### src/rtl/fetch_redirect_ctrl.sv
// Fetch redirect sequencer: merges exception / mispredict / predictor redirects and drives fetch STALL, Alt_PC and IF/ID squash.
// Latency: a redirect seen at a free-slot edge appears on Request_Alt_PC/Alt_PC in the next cycle (registered outputs).
// Backpressure: when Pipe_Stall or !IM_Ready blocks the slot, the highest-class redirect is held and fetch is frozen until it issues.
//
// Ports: CLK, RESET (async, active-high); Pipe_Stall, IM_Ready (issue slot);
//        Exception, Mispredict/Mispredict_PC, Pred_Taken/Pred_Target (redirect sources);
//        STALL_OUT (combinational), Request_Alt_PC, Alt_PC, Flush_IFID, Pending (registered).
// Optional macro FETCH_REDIRECT_STATS_EN adds saturating Misp_Count / Exc_Count outputs.
module fetch_redirect_ctrl #(
    parameter logic [31:0] RESET_VECTOR = 32'hBFC00000,
    parameter logic [31:0] EXC_VECTOR   = 32'hBFC00380
) (
    input  logic        CLK,
    input  logic        RESET,
    input  logic        Pipe_Stall,
    input  logic        IM_Ready,
    input  logic        Exception,
    input  logic        Mispredict,
    input  logic [31:0] Mispredict_PC,
    input  logic        Pred_Taken,
    input  logic [31:0] Pred_Target,
    output logic        STALL_OUT,
    output logic        Request_Alt_PC,
    output logic [31:0] Alt_PC,
    output logic        Flush_IFID,
    output logic        Pending
`ifdef FETCH_REDIRECT_STATS_EN
    ,
    output logic [15:0] Misp_Count,
    output logic [15:0] Exc_Count
`endif
);

    localparam logic [1:0] CLS_NONE = 2'd0;
    localparam logic [1:0] CLS_PRED = 2'd1;
    localparam logic [1:0] CLS_MISP = 2'd2;
    localparam logic [1:0] CLS_EXC  = 2'd3;

    typedef enum logic [1:0] {
        ST_BOOT = 2'd0,
        ST_RUN  = 2'd1,
        ST_HOLD = 2'd2
    } state_t;

    state_t      state_q;
    state_t      state_d;
    logic [1:0]  cls_q;
    logic [1:0]  cls_d;
    logic [31:0] tgt_q;
    logic [31:0] tgt_d;

    logic        slot_free;
    logic [1:0]  in_cls;
    logic [31:0] in_tgt;
    logic [1:0]  win_cls;
    logic [31:0] win_tgt;

    logic        req_d;
    logic [31:0] pc_d;
    logic        flush_d;

    assign slot_free = ~Pipe_Stall & IM_Ready;

    // Highest-priority incoming redirect this cycle.
    always_comb begin
        in_cls = CLS_NONE;
        in_tgt = '0;
        if (Exception) begin
            in_cls = CLS_EXC;
            in_tgt = EXC_VECTOR;
        end else if (Mispredict) begin
            in_cls = CLS_MISP;
            in_tgt = Mispredict_PC;
        end else if (Pred_Taken) begin
            in_cls = CLS_PRED;
            in_tgt = Pred_Target;
        end
    end

    // The latched redirect survives ties; only a strictly higher class replaces it.
    // Outside HOLD cls_q is always CLS_NONE, so this reduces to the incoming one.
    always_comb begin
        win_cls = cls_q;
        win_tgt = tgt_q;
        if (in_cls > cls_q) begin
            win_cls = in_cls;
            win_tgt = in_tgt;
        end
    end

    // State register
    always_ff @(posedge CLK or posedge RESET) begin
        if (RESET) begin
            state_q <= ST_BOOT;
        end else begin
            state_q <= state_d;
        end
    end

    // Next-state logic
    always_comb begin
        state_d = state_q;
        case (state_q)
            ST_BOOT: state_d = ST_RUN;
            ST_RUN:  if ((win_cls != CLS_NONE) && !slot_free) state_d = ST_HOLD;
            ST_HOLD: if (slot_free) state_d = ST_RUN;
            default: state_d = ST_BOOT;
        endcase
    end

    // Output logic: next values of the registered outputs and the latch.
    always_comb begin
        req_d   = 1'b0;
        pc_d    = Alt_PC;
        flush_d = 1'b0;
        cls_d   = cls_q;
        tgt_d   = tgt_q;
        case (state_q)
            ST_BOOT: begin
                req_d = 1'b1;
                pc_d  = RESET_VECTOR;
            end
            ST_RUN, ST_HOLD: begin
                if (win_cls != CLS_NONE) begin
                    if (slot_free) begin
                        req_d   = 1'b1;
                        pc_d    = win_tgt;
                        flush_d = (win_cls >= CLS_MISP);
                        cls_d   = CLS_NONE;
                        tgt_d   = '0;
                    end else begin
                        cls_d = win_cls;
                        tgt_d = win_tgt;
                    end
                end
            end
            default: ;
        endcase
    end

    always_ff @(posedge CLK or posedge RESET) begin
        if (RESET) begin
            cls_q          <= CLS_NONE;
            tgt_q          <= '0;
            Request_Alt_PC <= 1'b0;
            Alt_PC         <= '0;
            Flush_IFID     <= 1'b0;
            Pending        <= 1'b0;
        end else begin
            cls_q          <= cls_d;
            tgt_q          <= tgt_d;
            Request_Alt_PC <= req_d;
            Alt_PC         <= pc_d;
            Flush_IFID     <= flush_d;
            Pending        <= (cls_d != CLS_NONE);
        end
    end

    // BOOT term keeps fetch frozen while in reset and until the boot vector loads.
    assign STALL_OUT = Pipe_Stall | ~IM_Ready | (state_q == ST_HOLD) | (state_q == ST_BOOT);

`ifdef FETCH_REDIRECT_STATS_EN
    logic issue_redirect;
    assign issue_redirect = (state_q != ST_BOOT) && slot_free && (win_cls != CLS_NONE);

    always_ff @(posedge CLK or posedge RESET) begin
        if (RESET) begin
            Misp_Count <= '0;
            Exc_Count  <= '0;
        end else if (issue_redirect) begin
            if ((win_cls == CLS_MISP) && (Misp_Count != 16'hFFFF)) Misp_Count <= Misp_Count + 16'd1;
            if ((win_cls == CLS_EXC) && (Exc_Count != 16'hFFFF)) Exc_Count <= Exc_Count + 16'd1;
        end
    end
`endif

endmodule
### config.mk
export PLATFORM = asap7
export DESIGN_NAME = fetch_redirect_ctrl
export DESIGN_NICKNAME = d
export VERILOG_FILES = /design/src/rtl/fetch_redirect_ctrl.sv
export SDC_FILE = /design/constraint.sdc
export NUM_CORES = 1
export LEC_CHECK = 0
export BUFFER_PORTS_ARGS = -buffer_cell BUFx4_ASAP7_75t_R
export CELL_PAD_IN_SITES_DETAIL_PLACEMENT = 1
export CELL_PAD_IN_SITES_GLOBAL_PLACEMENT = 2
export CORE_MARGIN = 2
export CORE_UTILIZATION = 39
export CORNER = TC
export CTS_CLUSTER_SIZE = 40
export DETAILED_ROUTE_END_ITERATION = 6
export HOLD_SLACK_MARGIN = 5.0
export PLACE_DENSITY_LB_ADDON = 0.1
export SYNTH_ARGS = -nofsm -noshare
export SYNTH_HDL_FRONTEND = slang
export SYNTH_SLANG_ARGS = --single-unit
export TNS_END_PERCENT = 30
### constraint.sdc
# times in ps, capacitances in fF
create_clock -name CLK -period 750 [get_ports CLK]
set_clock_uncertainty 10 [all_clocks]
set_input_delay 150 -clock CLK [delete_from_list [all_inputs] [get_ports CLK]]
set_output_delay 150 -clock CLK [all_outputs]
set_load 2 [all_outputs]
**Word-level counts from Yosys, hierarchy flattened**

Index checks and enable logic that the tools add are counted.

- Add/subtract/negate cells: 0
- Multiply operators: 0
- Div/mod/pow operators: 0
- Order comparisons: 2
- Equal/unequal tests: 6
- Shift-type cells: 0
- Multiplexer cells: 24
- Bitwise gates (word level): 6
- Reductions and logical operators: 10

Operators by type and width:

| kind | count |
|---|---|
| $mux W32 | 7 |
| $pmux W32 S2 | 1 |
| $mux W2 | 8 |
| $ne A2 B2 Y1 const B | 4 |
| $mux W1 | 6 |
| $pmux W2 S3 | 1 |
| $reduce_bool A2 Y1 | 3 |
| $reduce_and A2 Y1 | 2 |
| $or A1 B1 Y1 | 3 |
| $reduce_and A3 Y1 | 1 |
| $eq A2 B1 Y1 const B | 1 |
| $eq A2 B2 Y1 const B | 1 |
| $ge A2 B2 Y1 const B | 1 |
| $gt A2 B2 Y1 | 1 |
| $logic_not A2 Y1 | 1 |
| $not A1 Y1 | 2 |
| $pmux W1 S2 | 1 |
| $reduce_or A2 Y1 | 1 |
| $and A1 B1 Y1 | 1 |
| $logic_and A1 B1 Y1 | 1 |
| $logic_not A1 Y1 | 1 |

- Flip-flop bits (word level): 71
- Latch bits: 0
- RAM bits: 0
- Bits in read-only memories: 0
- Input bits: 71
- Output and inout port bits: 36
- Logic and storage cells: 55
- Memories kept: 0

**Logic depth before layout (Yosys ltp)**

Gate-level depths: netlist of run 1.

- Depth in word-level cells: 9
- Mapped depth: 8
- Gate-level depth less buffers: 6

**Least setup slack after synthesis of run 1**

OpenSTA, ideal clock, no wires.

- Path type: input -> register
- From: in Exception
- To: reg Alt_PC[11]
- Library setup time: 28.6 ps
- Arrival time: 349.3 ps
- Required time: 711.4 ps
- Slack: 362.1 ps
- Stages: 7
- Path buffers: 2
- Cells stage by stage: BUFx3 OR5x2 AO21x2 NAND2x2 INVx4 BUFx12f OAI22x1

- Cells in the longest elaborated chain, start to end: 6
- Elaborated cells on any way between the ends: 11
- Those cells by class: order compare (1); eq/ne (1); mux (7); reduce/logical (2)

Ends and longest elaborated chain:

| what | RTL line | RTL |
|---|---|---|
| start, declared | 17 | `input logic Exception,` |
| $mux W2 | 68 | `if (Exception) begin` |
| $gt A2 B2 Y1 | 85 | `if (in_cls > cls_q) begin` |
| $mux W32 / $mux W2 (equally long branches) | 85 |  |
| $mux W32 / $reduce_bool A2 Y1 (equally long branches) | 125, 124 |  |
| $mux W32 / $ne A2 B2 Y1 (equally long branches) | -- |  |
| $pmux W32 S2 / $reduce_and A3 Y1 (equally long branches) | -- |  |
| end signal, assigned | 153 | `Alt_PC <= pc_d;` |
| end, declared | 24 | `output logic [31:0] Alt_PC,` |

Parallel ways exist; a longest one is shown, timed or not. The select of a mux whose other input is x is not followed.
A chain may end at the register's enable or synchronous reset.

**Worst setup path after layout of run 1**

- From: in Mispredict
- To: reg tgt_q[29]

- Cells in the longest elaborated chain, start to end: 6
- Elaborated cells on any way between the ends: 10
- Those cells by class: order compare (1); mux (7); reduce/logical (2)

Ends and longest elaborated chain:

| what | RTL line | RTL |
|---|---|---|
| start, declared | 18 | `input logic Mispredict,` |
| $mux W2 | 71 | `end else if (Mispredict) begin` |
| $mux W2 | 68 |  |
| $gt A2 B2 Y1 | 85 |  |
| $mux W2 | 85 |  |
| $reduce_bool A2 Y1 | 124 | `if (win_cls != CLS_NONE) begin` |
| $reduce_and A2 Y1 (no source line) | -- |  |
| end signal, assigned | 151 | `tgt_q <= tgt_d;` |
| end, declared | 49 | `logic [31:0] tgt_q;` |

Parallel ways exist; a longest one is shown, timed or not.

==> results of run 1 <==
## kinds of logic (layout without fill, tap and decap cells)
kind of cell,after synthesis,count (layout),share of synthesized area
AO/OA/AOI/OAI,158,158,0.331
buffers and inverters,78,167,0.0880
AND/OR/NAND/NOR,77,77,0.117
flip-flops,71,71,0.457
XOR/XNOR,2,2,0.00545
other,1,71,0.000743
## cell usage in the layout (no fill, tap or decap), types with 20 or more instances in the layout
master,synthesis,final
BUFx4,0,115
DFFASRHQNx1,71,71
TIEHIx1,1,71
OAI22x1,52,52
NAND2x1,44,44
OA21x2,43,43
INVx1,42,41
AO21x1,26,26
OR3x1,20,20
## final timing paths
check / from / endpoint / slack (ps) / cells after the start
max in group asynchronous: RESET / Pending / 500 / 3
worst max register to register: cls_q[1] / Alt_PC[2] / 369 / 6
worst max-delay path: Mispredict / tgt_q[29] / 296 / 7
worst min-delay path: tgt_q[14] / tgt_q[14] / 46 / 1
min in group asynchronous: RESET / Alt_PC[25] / 100 / 2
worst min register to register: tgt_q[14] / tgt_q[14] / 46 / 1
## worst max-delay path, delay by kind of cell
| kind | cells | cell delay (ps) |
|---|---|---|
| compound gates | 5 | 194 |
| buf+inv | 2 | 127 |
## metal layers
| metal | up-vias | GRT usage |
|---|---|---|
| M1 | 1586 | - |
| M2 | 2471 | 0.138 |
| M3 | 243 | 0.135 |
| M4 | 74 | 0.0281 |
| M5 | 0 | 0.0293 |
| M6 | 0 | 0 |
| M7 | - | 0 |
## state kept, by name, summed over array words and instances (netlist names)
| signal | count |
|---|---|
| Alt_PC | 32 |
| cls_q | 2 |
| tgt_q | 32 |
| Request_Alt_PC | 1 |
| Pending | 1 |
| Flush_IFID | 1 |
| state_q | 2 |
## through the flow
stage	std cells	instance area (µm²)	power, W
after floorplan	457	61.9	0.000423
final	634	74.0	0.000536
after detailed placement	619	72.3	0.000465
after global placement	619	72.3	0.000462
after global routing	634	74.0	0.000558
after CTS	634	74.0	0.000540
## layout make-up
class / instances / area, µm²
clock buffers: 15 / 1.66
inverters: 43 / 1.94
repair buffers: 109 / 11.1
fillers: 986 / 71.0
well taps: 88 / 2.57
flip-flops and latches: 71 / 26.9
tie cells: 71 / 3.11
multi-input cells: 237 / 26.7
## power groups by stage
stage          Clock (W)  Combinational, W  Sequential (W)
2_1_floorplan          0          0.000253        0.000169
3_3_place_gp           0          0.000286        0.000176
3_5_place_dp           0          0.000289        0.000176
4_1_cts        0.0000771          0.000289        0.000174
5_1_grt        0.0000812          0.000301        0.000176
6_report       0.0000758          0.000287        0.000173
==> impl_metrics.toml, run 1 <==
[run_status]
status = "finished clean"

[detailed_routing]
top_layer_used = "M5"
drt-wirelength-per-cell_um = 2.31
route.m3.wl_um = 721
wl_m2_um = 526
final_antenna_net_count = 0
drc = 0
via_count = 4374
dr.pass1.iters = 4
wirelength_um = 1460
route.m4.wl_um = 132
vias_per_cell = 6.90
drt_iter0_drc = 96

[sta]
hold_viol = 0
fin_crit_ps = 454
finalMaxSlewViolations = 0
timing.hold.ws_ps = 45.6
fin_crit_sh = 0.605
rsz0062_at_grt = "false"
setup_viol = 0
fmaxAchievable_mhz = 2200
slew_headroom = 0.233
worstMarginPinSlew_ps = 245
layout_setup_ws_ps = 296
fin_tns_setup_ps = 0

[clocking]
cts_tree = "done"
cts_resized = 0
cts_setup_buffers = 0
cts-root-buf = "BUFx4"
cts_hold_buffers = 0
htreeDepth = 3
path_clk_slew_ps = 21
cts_max_path_buffers = 2
clk_latency_ps = 63
numCtsBuffers = 9
numClockSinks = 71

[power]
sw_frac_of_total = 0.455
p_int_w = 0.000292
clockPowerShare = 0.141
p_switching_w = 0.000244
p_comb_frac = 0.535
ir_worst_vdd_v = 0.00373
power_density_nw_per_um2 = 7250
p_seq_frac = 0.323
p_leak_nw = 52.1

[placed_design]
finalWeightedCongestion = 0.528
port_buffers = 106
dpl.hpwl_um = 1050
dp_slack_ps = 234

[floorplan]
row_count = 44
coreArea_um2 = 145
die-area_um2 = 265
initial_core_util = 0.406
num_io_pins = 107
die_w_um = 16.3
die_h_um = 16.3

[yosys]
yosysMostFrequentCell = "DFFASRHQNx1"
synth_top_area_frac = 0.457
seq_area_frac_synth = 0.457
syn_avg_cell_area_um2 = 0.152
ys_types = 29
yosys-top-cells-count = "DFFASRHQNx1 (71), OAI22x1 (52), NAND2x1 (44)"
synthTopCellsByArea = "DFFASRHQNx1 (46%), OAI22x1 (13%), OA21x2 (7.5%)"
ys_ff_latch = 71
synth-main-ff-cell = "DFFASRHQNx1"
ys.warnings.count = 1
syn_inst = 387
synth_area_leader_cell = "DFFASRHQNx1"
synth_area_um2 = 58.8
async_flop_share = 1.00

[critical_path]
start_kind = "input pin"
path_cells = "BUFx4 -> OA21x2 -> AOI21x1 -> BUFx3 -> AOI211x1 -> AO21x1 -> OAI22x1"
worstPathRequired_ps = 780
crit_fanout = 57
critPathMaxStageDelay_ps = 74
crit_type = "input pin to flop"
cp-end-kind = "flop"
crit_slowest_cell = "AOI21x1"
arrival_ps = 484

[global_routing]
grt_pass1_wl_um = 2290
grt_start_max_net_pins = 58
grt_pass1_vias = 4186
groute.usage.overall = 0.0677
grt.overflow.total = 0

[final_layout]
area_growth_pct = 25.7
drive_gt1_frac = 0.335
utilization = 0.510
nets = 613
diodes = 0

[flow_run]
max-cap-violations = 0

[hold_path]
hold_path.class = "flop to flop"
No activity file was read; power rests on OpenSTA's default activity.
==> inputs of run 2 (changes only) <==
--- a/config.mk
+++ b/config.mk
@@ -9,7 +9,7 @@
 export CELL_PAD_IN_SITES_DETAIL_PLACEMENT = 1
 export CELL_PAD_IN_SITES_GLOBAL_PLACEMENT = 2
 export CORE_MARGIN = 2
-export CORE_UTILIZATION = 39
+export CORE_UTILIZATION = 37
 export CORNER = TC
 export CTS_CLUSTER_SIZE = 40
 export DETAILED_ROUTE_END_ITERATION = 6
==> constraint.sdc (replaced) <==
# times in ps, capacitances in fF
create_clock -name CLK -period 422 [get_ports CLK]
set_clock_uncertainty 10 [all_clocks]
set_input_delay 84.4 -clock CLK [delete_from_list [all_inputs] [get_ports CLK]]
set_output_delay 84.4 -clock CLK [all_outputs]
set_load 2 [all_outputs]
==> run 2 against run 1 <==
Sequential share of layout area is 0.58 points lower. Clock power is 97% higher. Final cell count is 2.1% higher. Sequential power is 78% higher. Die area is 4.1% higher. Utilization is 2.7 points lower. Worst setup slack worse by 190 ps. Total power is 83% higher. Hold slack worse by 1.5 ps. Sequential cell count stayed put. First-iteration DRC count is 19% lower. Non-clock buffer count is 8 higher. Critical path type is now flop to flop. Largest power group unchanged. Highest routed layer unchanged.
==> impl_metrics.toml, run 2 (synthesis results as in run 1) <==
[run_status]
status = "finished clean"

[sta]
rsz0062_at_grt = "false"
fin_crit_sh = 0.750
slew_headroom = 0.505
fin_tns_setup_ps = 0
fmaxAchievable_mhz = 3160
setup_viol = 0
fin_crit_ps = 317
hold_viol = 0
worstMarginPinSlew_ps = 158
finalMaxSlewViolations = 0

[power]
p_switching_w = 0.000439
clockPowerShare = 0.152
p_comb_frac = 0.534
p_int_w = 0.000542
ir_worst_vdd_v = 0.00445
power_density_nw_per_um2 = 13000
p_leak_nw = 53.6
p_seq_frac = 0.314
sw_frac_of_total = 0.447
power_w = 0.000980

[floorplan]
die_h_um = 16.6
initial_core_util = 0.378
die_w_um = 16.6
coreArea_um2 = 156
row_count = 46
num_io_pins = 107
die-area_um2 = 276

[clocking]
cts_hold_buffers = 0
htreeDepth = 3
clk_latency_ps = 63
numClockSinks = 71
cts_max_path_buffers = 2
path_clk_slew_ps = 23
cts_resized = 0
cts_setup_buffers = 0
cts_tree = "done"
cts-root-buf = "BUFx4"
numCtsBuffers = 9

[detailed_routing]
drc = 0
wirelength_um = 1500
dr.pass1.iters = 4
via_count = 4331
drt_iter0_drc = 78
drt-wirelength-per-cell_um = 2.32
vias_per_cell = 6.69
final_antenna_net_count = 0

[critical_path]
worstPathRequired_ps = 454
crit_family = "flip-flops"
arrival_ps = 349
start_kind = "flop"
path_buf_inv = 2
path_cells = "INVx1 -> OR5x2 -> AO21x2 -> NAND2x2 -> INVx4 -> OAI22x1"
critPathMaxStageDelay_ps = 87
crit_slowest_cell = "DFFASRHQNx1"
cp-end-kind = "flop"
crit_fanout = 21
crit_type = "flop to flop"

[hold_path]
hold_path.class = "input pin to asynchronous set/reset pin"

[final_layout]
mostFrequentLayoutCells = "BUFx4 (115), DFFASRHQNx1 (71), TIEHIx1 (71)"
drive_gt1_frac = 0.346
nets = 621
diodes = 0
top_regs = "Alt_PC x32, tgt_q x32"
area_growth_pct = 27.8
layout_commonest_cell = "BUFx4"

[global_routing]
groute.usage.overall = 0.0669
grt_start_max_net_pins = 43
grt.overflow.total = 0
grt_pass1_vias = 4323
grt_pass1_wl_um = 2370

[placed_design]
finalWeightedCongestion = 0.524
port_buffers = 106
dpl.hpwl_um = 1100

[flow_run]
max-cap-violations = 0
-- run 2: cell types whose count changed in the layout (fill, tap and decap cells not counted) --
cell	before	now
BUFx10	0	3
BUFx2	3	2
BUFx3	3	9
BUFx6f	0	2
BUFx8	3	1
INVx3	0	1
-- run 2: layout make-up --
cell class / instances / area, µm²
clock buffer: 15 / 1.85
clock inverter: 1 / 0.0729
fill: 1026 / 80.4
inverter: 43 / 1.94
multi-input combinational: 237 / 26.7
sequential: 71 / 26.9
tap: 92 / 2.68
tie: 71 / 3.11
timing repair buffer: 117 / 11.9
-- run 2: path summary, 6_finish.rpt --
check / start / to / slack, ps / depth (start not counted)
max in group asynchronous: RESET / Alt_PC[11] / 249 / 3
worst min register to register: tgt_q[13] / tgt_q[13] / 46 / 1
worst min-delay path: RESET / Alt_PC[29] / 44 / 2
worst max register to register: cls_q[1] / Alt_PC[3] / 105 / 6
min in group CLK: tgt_q[13] / tgt_q[13] / 46 / 1
worst max-delay path: cls_q[1] / Alt_PC[3] / 105 / 6
-- run 2: power by group through the flow --
stage / sequential, W / combinational, W / clock, W
2_1_floorplan: 0.000301 / 0.000450 / 0
3_3_place_gp: 0.000312 / 0.000525 / 0
3_5_place_dp: 0.000313 / 0.000528 / 0
4_1_cts: 0.000308 / 0.000530 / 0.000152
5_1_grt: 0.000312 / 0.000552 / 0.000159
6_report: 0.000308 / 0.000524 / 0.000149
-- run 2: metal layers --
| metal | share of wire | vias to the layer above | GRT usage | wire length [µm] |
|---|---|---|---|---|
| M5 | 0.053 | 0 | 0.0279 | 79 |
| M3 | 0.49 | 255 | 0.132 | 731 |
| M4 | 0.095 | 73 | 0.0289 | 142 |
| M1 | - | 1603 | - | - |
| M6 | 0 | 0 | 0 | 0 |
| M7 | 0 | - | 0 | 0 |
| M2 | 0.36 | 2400 | 0.138 | 548 |
-- run 2: per-stage QoR --
stage	instances	hold WS, ps	utilization	instance area [µm²]	setup WS, ps
final	647	44.1	0.483	75.2	105
after global routing	647	42.4	0.483	75.2	95.1
after CTS	647	44.2	0.483	75.2	108
after detailed placement	631	46.6	0.471	73.2	74.3
after global placement	631	46.1	0.471	73.2	77.4
after floorplan	457	44.8	-	61.9	99.7
==> inputs of run 3 (changes only) <==
--- a/config.mk
+++ b/config.mk
@@ -9,7 +9,7 @@
 export CELL_PAD_IN_SITES_DETAIL_PLACEMENT = 1
 export CELL_PAD_IN_SITES_GLOBAL_PLACEMENT = 2
 export CORE_MARGIN = 2
-export CORE_UTILIZATION = 37
+export CORE_UTILIZATION = 33
 export CORNER = TC
 export CTS_CLUSTER_SIZE = 40
 export DETAILED_ROUTE_END_ITERATION = 6
==> constraint.sdc (replaced) <==
# times in ps, capacitances in fF
create_clock -name CLK -period 260 [get_ports CLK]
set_clock_uncertainty 10 [all_clocks]
set_input_delay 52 -clock CLK [delete_from_list [all_inputs] [get_ports CLK]]
set_output_delay 52 -clock CLK [all_outputs]
set_load 2 [all_outputs]
==> run 3 against run 2 <==
The run now ends with negative setup slack unresolved. Clock power is 67% higher. Utilization decreased by 1.8 points. Hold slack got worse by 37 ps. Critical path type unchanged. Sequential cell count unchanged. First-iteration DRC count unchanged. Combinational power is 97% higher. Register-to-register slack worse by 120 ps. Worst setup slack worse by 120 ps. Wire length rose by 3.2%. Final cell count is 6.3% higher. Fmax is 15% higher.
==> impl_metrics.toml, run 3 (synthesis results as in run 1) <==
[floorplan]
die_w_um = 17.4
initial_core_util = 0.342
die_h_um = 17.4
row_count = 48
num_io_pins = 107
die-area_um2 = 301
coreArea_um2 = 172

[detailed_routing]
via_count = 4475
final_antenna_net_count = 0
drt_iter0_drc = 78
dr.pass1.iters = 4
drc = 0
drt-wirelength-per-cell_um = 2.25
wirelength_um = 1550
vias_per_cell = 6.50

[global_routing]
busiest_layer = "M3"
m2_usage = 0.126
grt_pass1_vias = 4535
grt_pass1_wl_um = 2420
grtUsagem3 = 0.128
grt.overflow.total = 0
groute.usage.overall = 0.0628
grt_start_max_net_pins = 72
grt_use_m4 = 0.0267

[sta]
setup_viol = 64
hold_viol = 0
fin_crit_ps = 275
fin_crit_sh = 1.06
finalMaxSlewViolations = 0
rsz0062_at_grt = "true"
layout_setup_ws_ps = -14.6
fin_tns_setup_ps = -547
fmaxAchievable_mhz = 3640
worstMarginPinSlew_ps = 164
slew_headroom = 0.487

[final_layout]
top_regs = "Alt_PC x32, tgt_q x32"
nets = 658
area_growth_pct = 36.0
layout_commonest_cell = "BUFx4"
mostFrequentLayoutCells = "BUFx4 (114), DFFASRHQNx1 (71), TIEHIx1 (71)"
drive_gt1_frac = 0.390
diodes = 0

[critical_path]
crit_end = "tgt_q[31]"
arrival_ps = 309
reg2reg_depth = 7
worstPathRequired_ps = 294
crit_type = "flop to flop"
worstSetupStartpoint = "cls_q[1]"
crit_fanout = 25
cp-end-kind = "flop"
r2r_start = "cls_q[1]"
rr_endpoint = "tgt_q[31]"
reg2reg_slack_ps = -15
start_kind = "flop"

[placed_design]
port_buffers = 106
finalWeightedCongestion = 0.530
dpl.hpwl_um = 1170
dp_slack_ps = -25.6

[power]
p_switching_w = 0.000756
p_comb_frac = 0.583
ir_worst_vdd_v = 0.00527
power_density_nw_per_um2 = 22100
p_int_w = 0.00101
p_seq_frac = 0.276
sw_frac_of_total = 0.428
clockPowerShare = 0.141
p_leak_nw = 60.6

[hold_path]
hold_path.class = "input pin to asynchronous set/reset pin"

[run_status]
status = "complete, but fails checks"
violations = "negative setup slack"

[clocking]
cts_tree = "done"
cts_max_path_buffers = 2
numCtsBuffers = 9
path_clk_slew_ps = 22
numClockSinks = 71
clk_latency_ps = 63
htreeDepth = 3
cts-root-buf = "BUFx4"

[flow_run]
max-cap-violations = 0
==> run 3: metal layers <==
metal	vias to the layer above	routed length, µm
M6	0	0
M3	205	770
M7	-	0
M1	1677	-
M2	2514	563
M4	77	134
M5	2	82
==> run 3: worst max-delay path: stages (launching register included) <==
cell	delay [ps]
DFFASRHQNx1	70
BUFx3	28
AO21x1	25
AOI21x1	18
BUFx10	32
AOI211x1	15
AO21x1	34
OAI22x1	17
==> run 3: how the worst min path moves through the flow <==
stage,from,endpoint,cells past startpoint
finish,RESET,Alt_PC[24],3
global route,RESET,Alt_PC[25],3
CTS,RESET,Alt_PC[24],3
detailed placement,tgt_q[12],tgt_q[12],1
global placement,tgt_q[6],tgt_q[6],1
floorplan,tgt_q[10],tgt_q[10],1
==> run 3: timing repair <==
item                                   CTS  global route
setup endpoints to repair               66            67
setup buffers                            2             2
gates cloned                             0             2
gates resized for setup                  6             9
endpoints found under the hold margin    0             0
hold buffers                             0             0
pin swaps                               21            13
==> run 3: layout make-up <==
class	count	area, µm²
Sequential cell	71	26.9
Multi-Input combinational cell	237	26.8
Clock buffer	15	1.92
Timing Repair inverter	2	0.248
Clock inverter	1	0.0729
Timing Repair Buffer	152	16.1
Fill cell	1114	92.1
Tap cell	96	2.80
Inverter	43	2.01
Tie cell	71	3.11
==> run 3: power groups by stage <==
| stage | Sequential [W] | Combinational [W] | Clock, W |
|---|---|---|---|
| 4_1_cts | 0.000489 | 0.00100 | 0.000253 |
| 3_3_place_gp | 0.000495 | 0.000978 | 0 |
| 2_1_floorplan | 0.000488 | 0.000731 | 0 |
| 5_1_grt | 0.000496 | 0.00108 | 0.000263 |
| 3_5_place_dp | 0.000497 | 0.000984 | 0 |
| 6_report | 0.000489 | 0.00103 | 0.000249 |
==> run 3: per-stage QoR <==
| stage | hold slack (ps) | std cells | area (µm²) | util | total power [W] |
|---|---|---|---|---|---|
| 2_1_floorplan | 44.8 | 457 | 61.9 | - | 0.00122 |
| 3_3_place_gp | 46.0 | 666 | 77.0 | 0.447 | 0.00147 |
| 3_5_place_dp | 46.5 | 666 | 77.0 | 0.447 | 0.00148 |
| 4_1_cts | 16.0 | 684 | 79.4 | 0.461 | 0.00175 |
| 5_1_grt | 7.17 | 688 | 80.0 | 0.465 | 0.00184 |
| 6_report | 7.44 | 688 | 80.0 | 0.465 | 0.00177 |
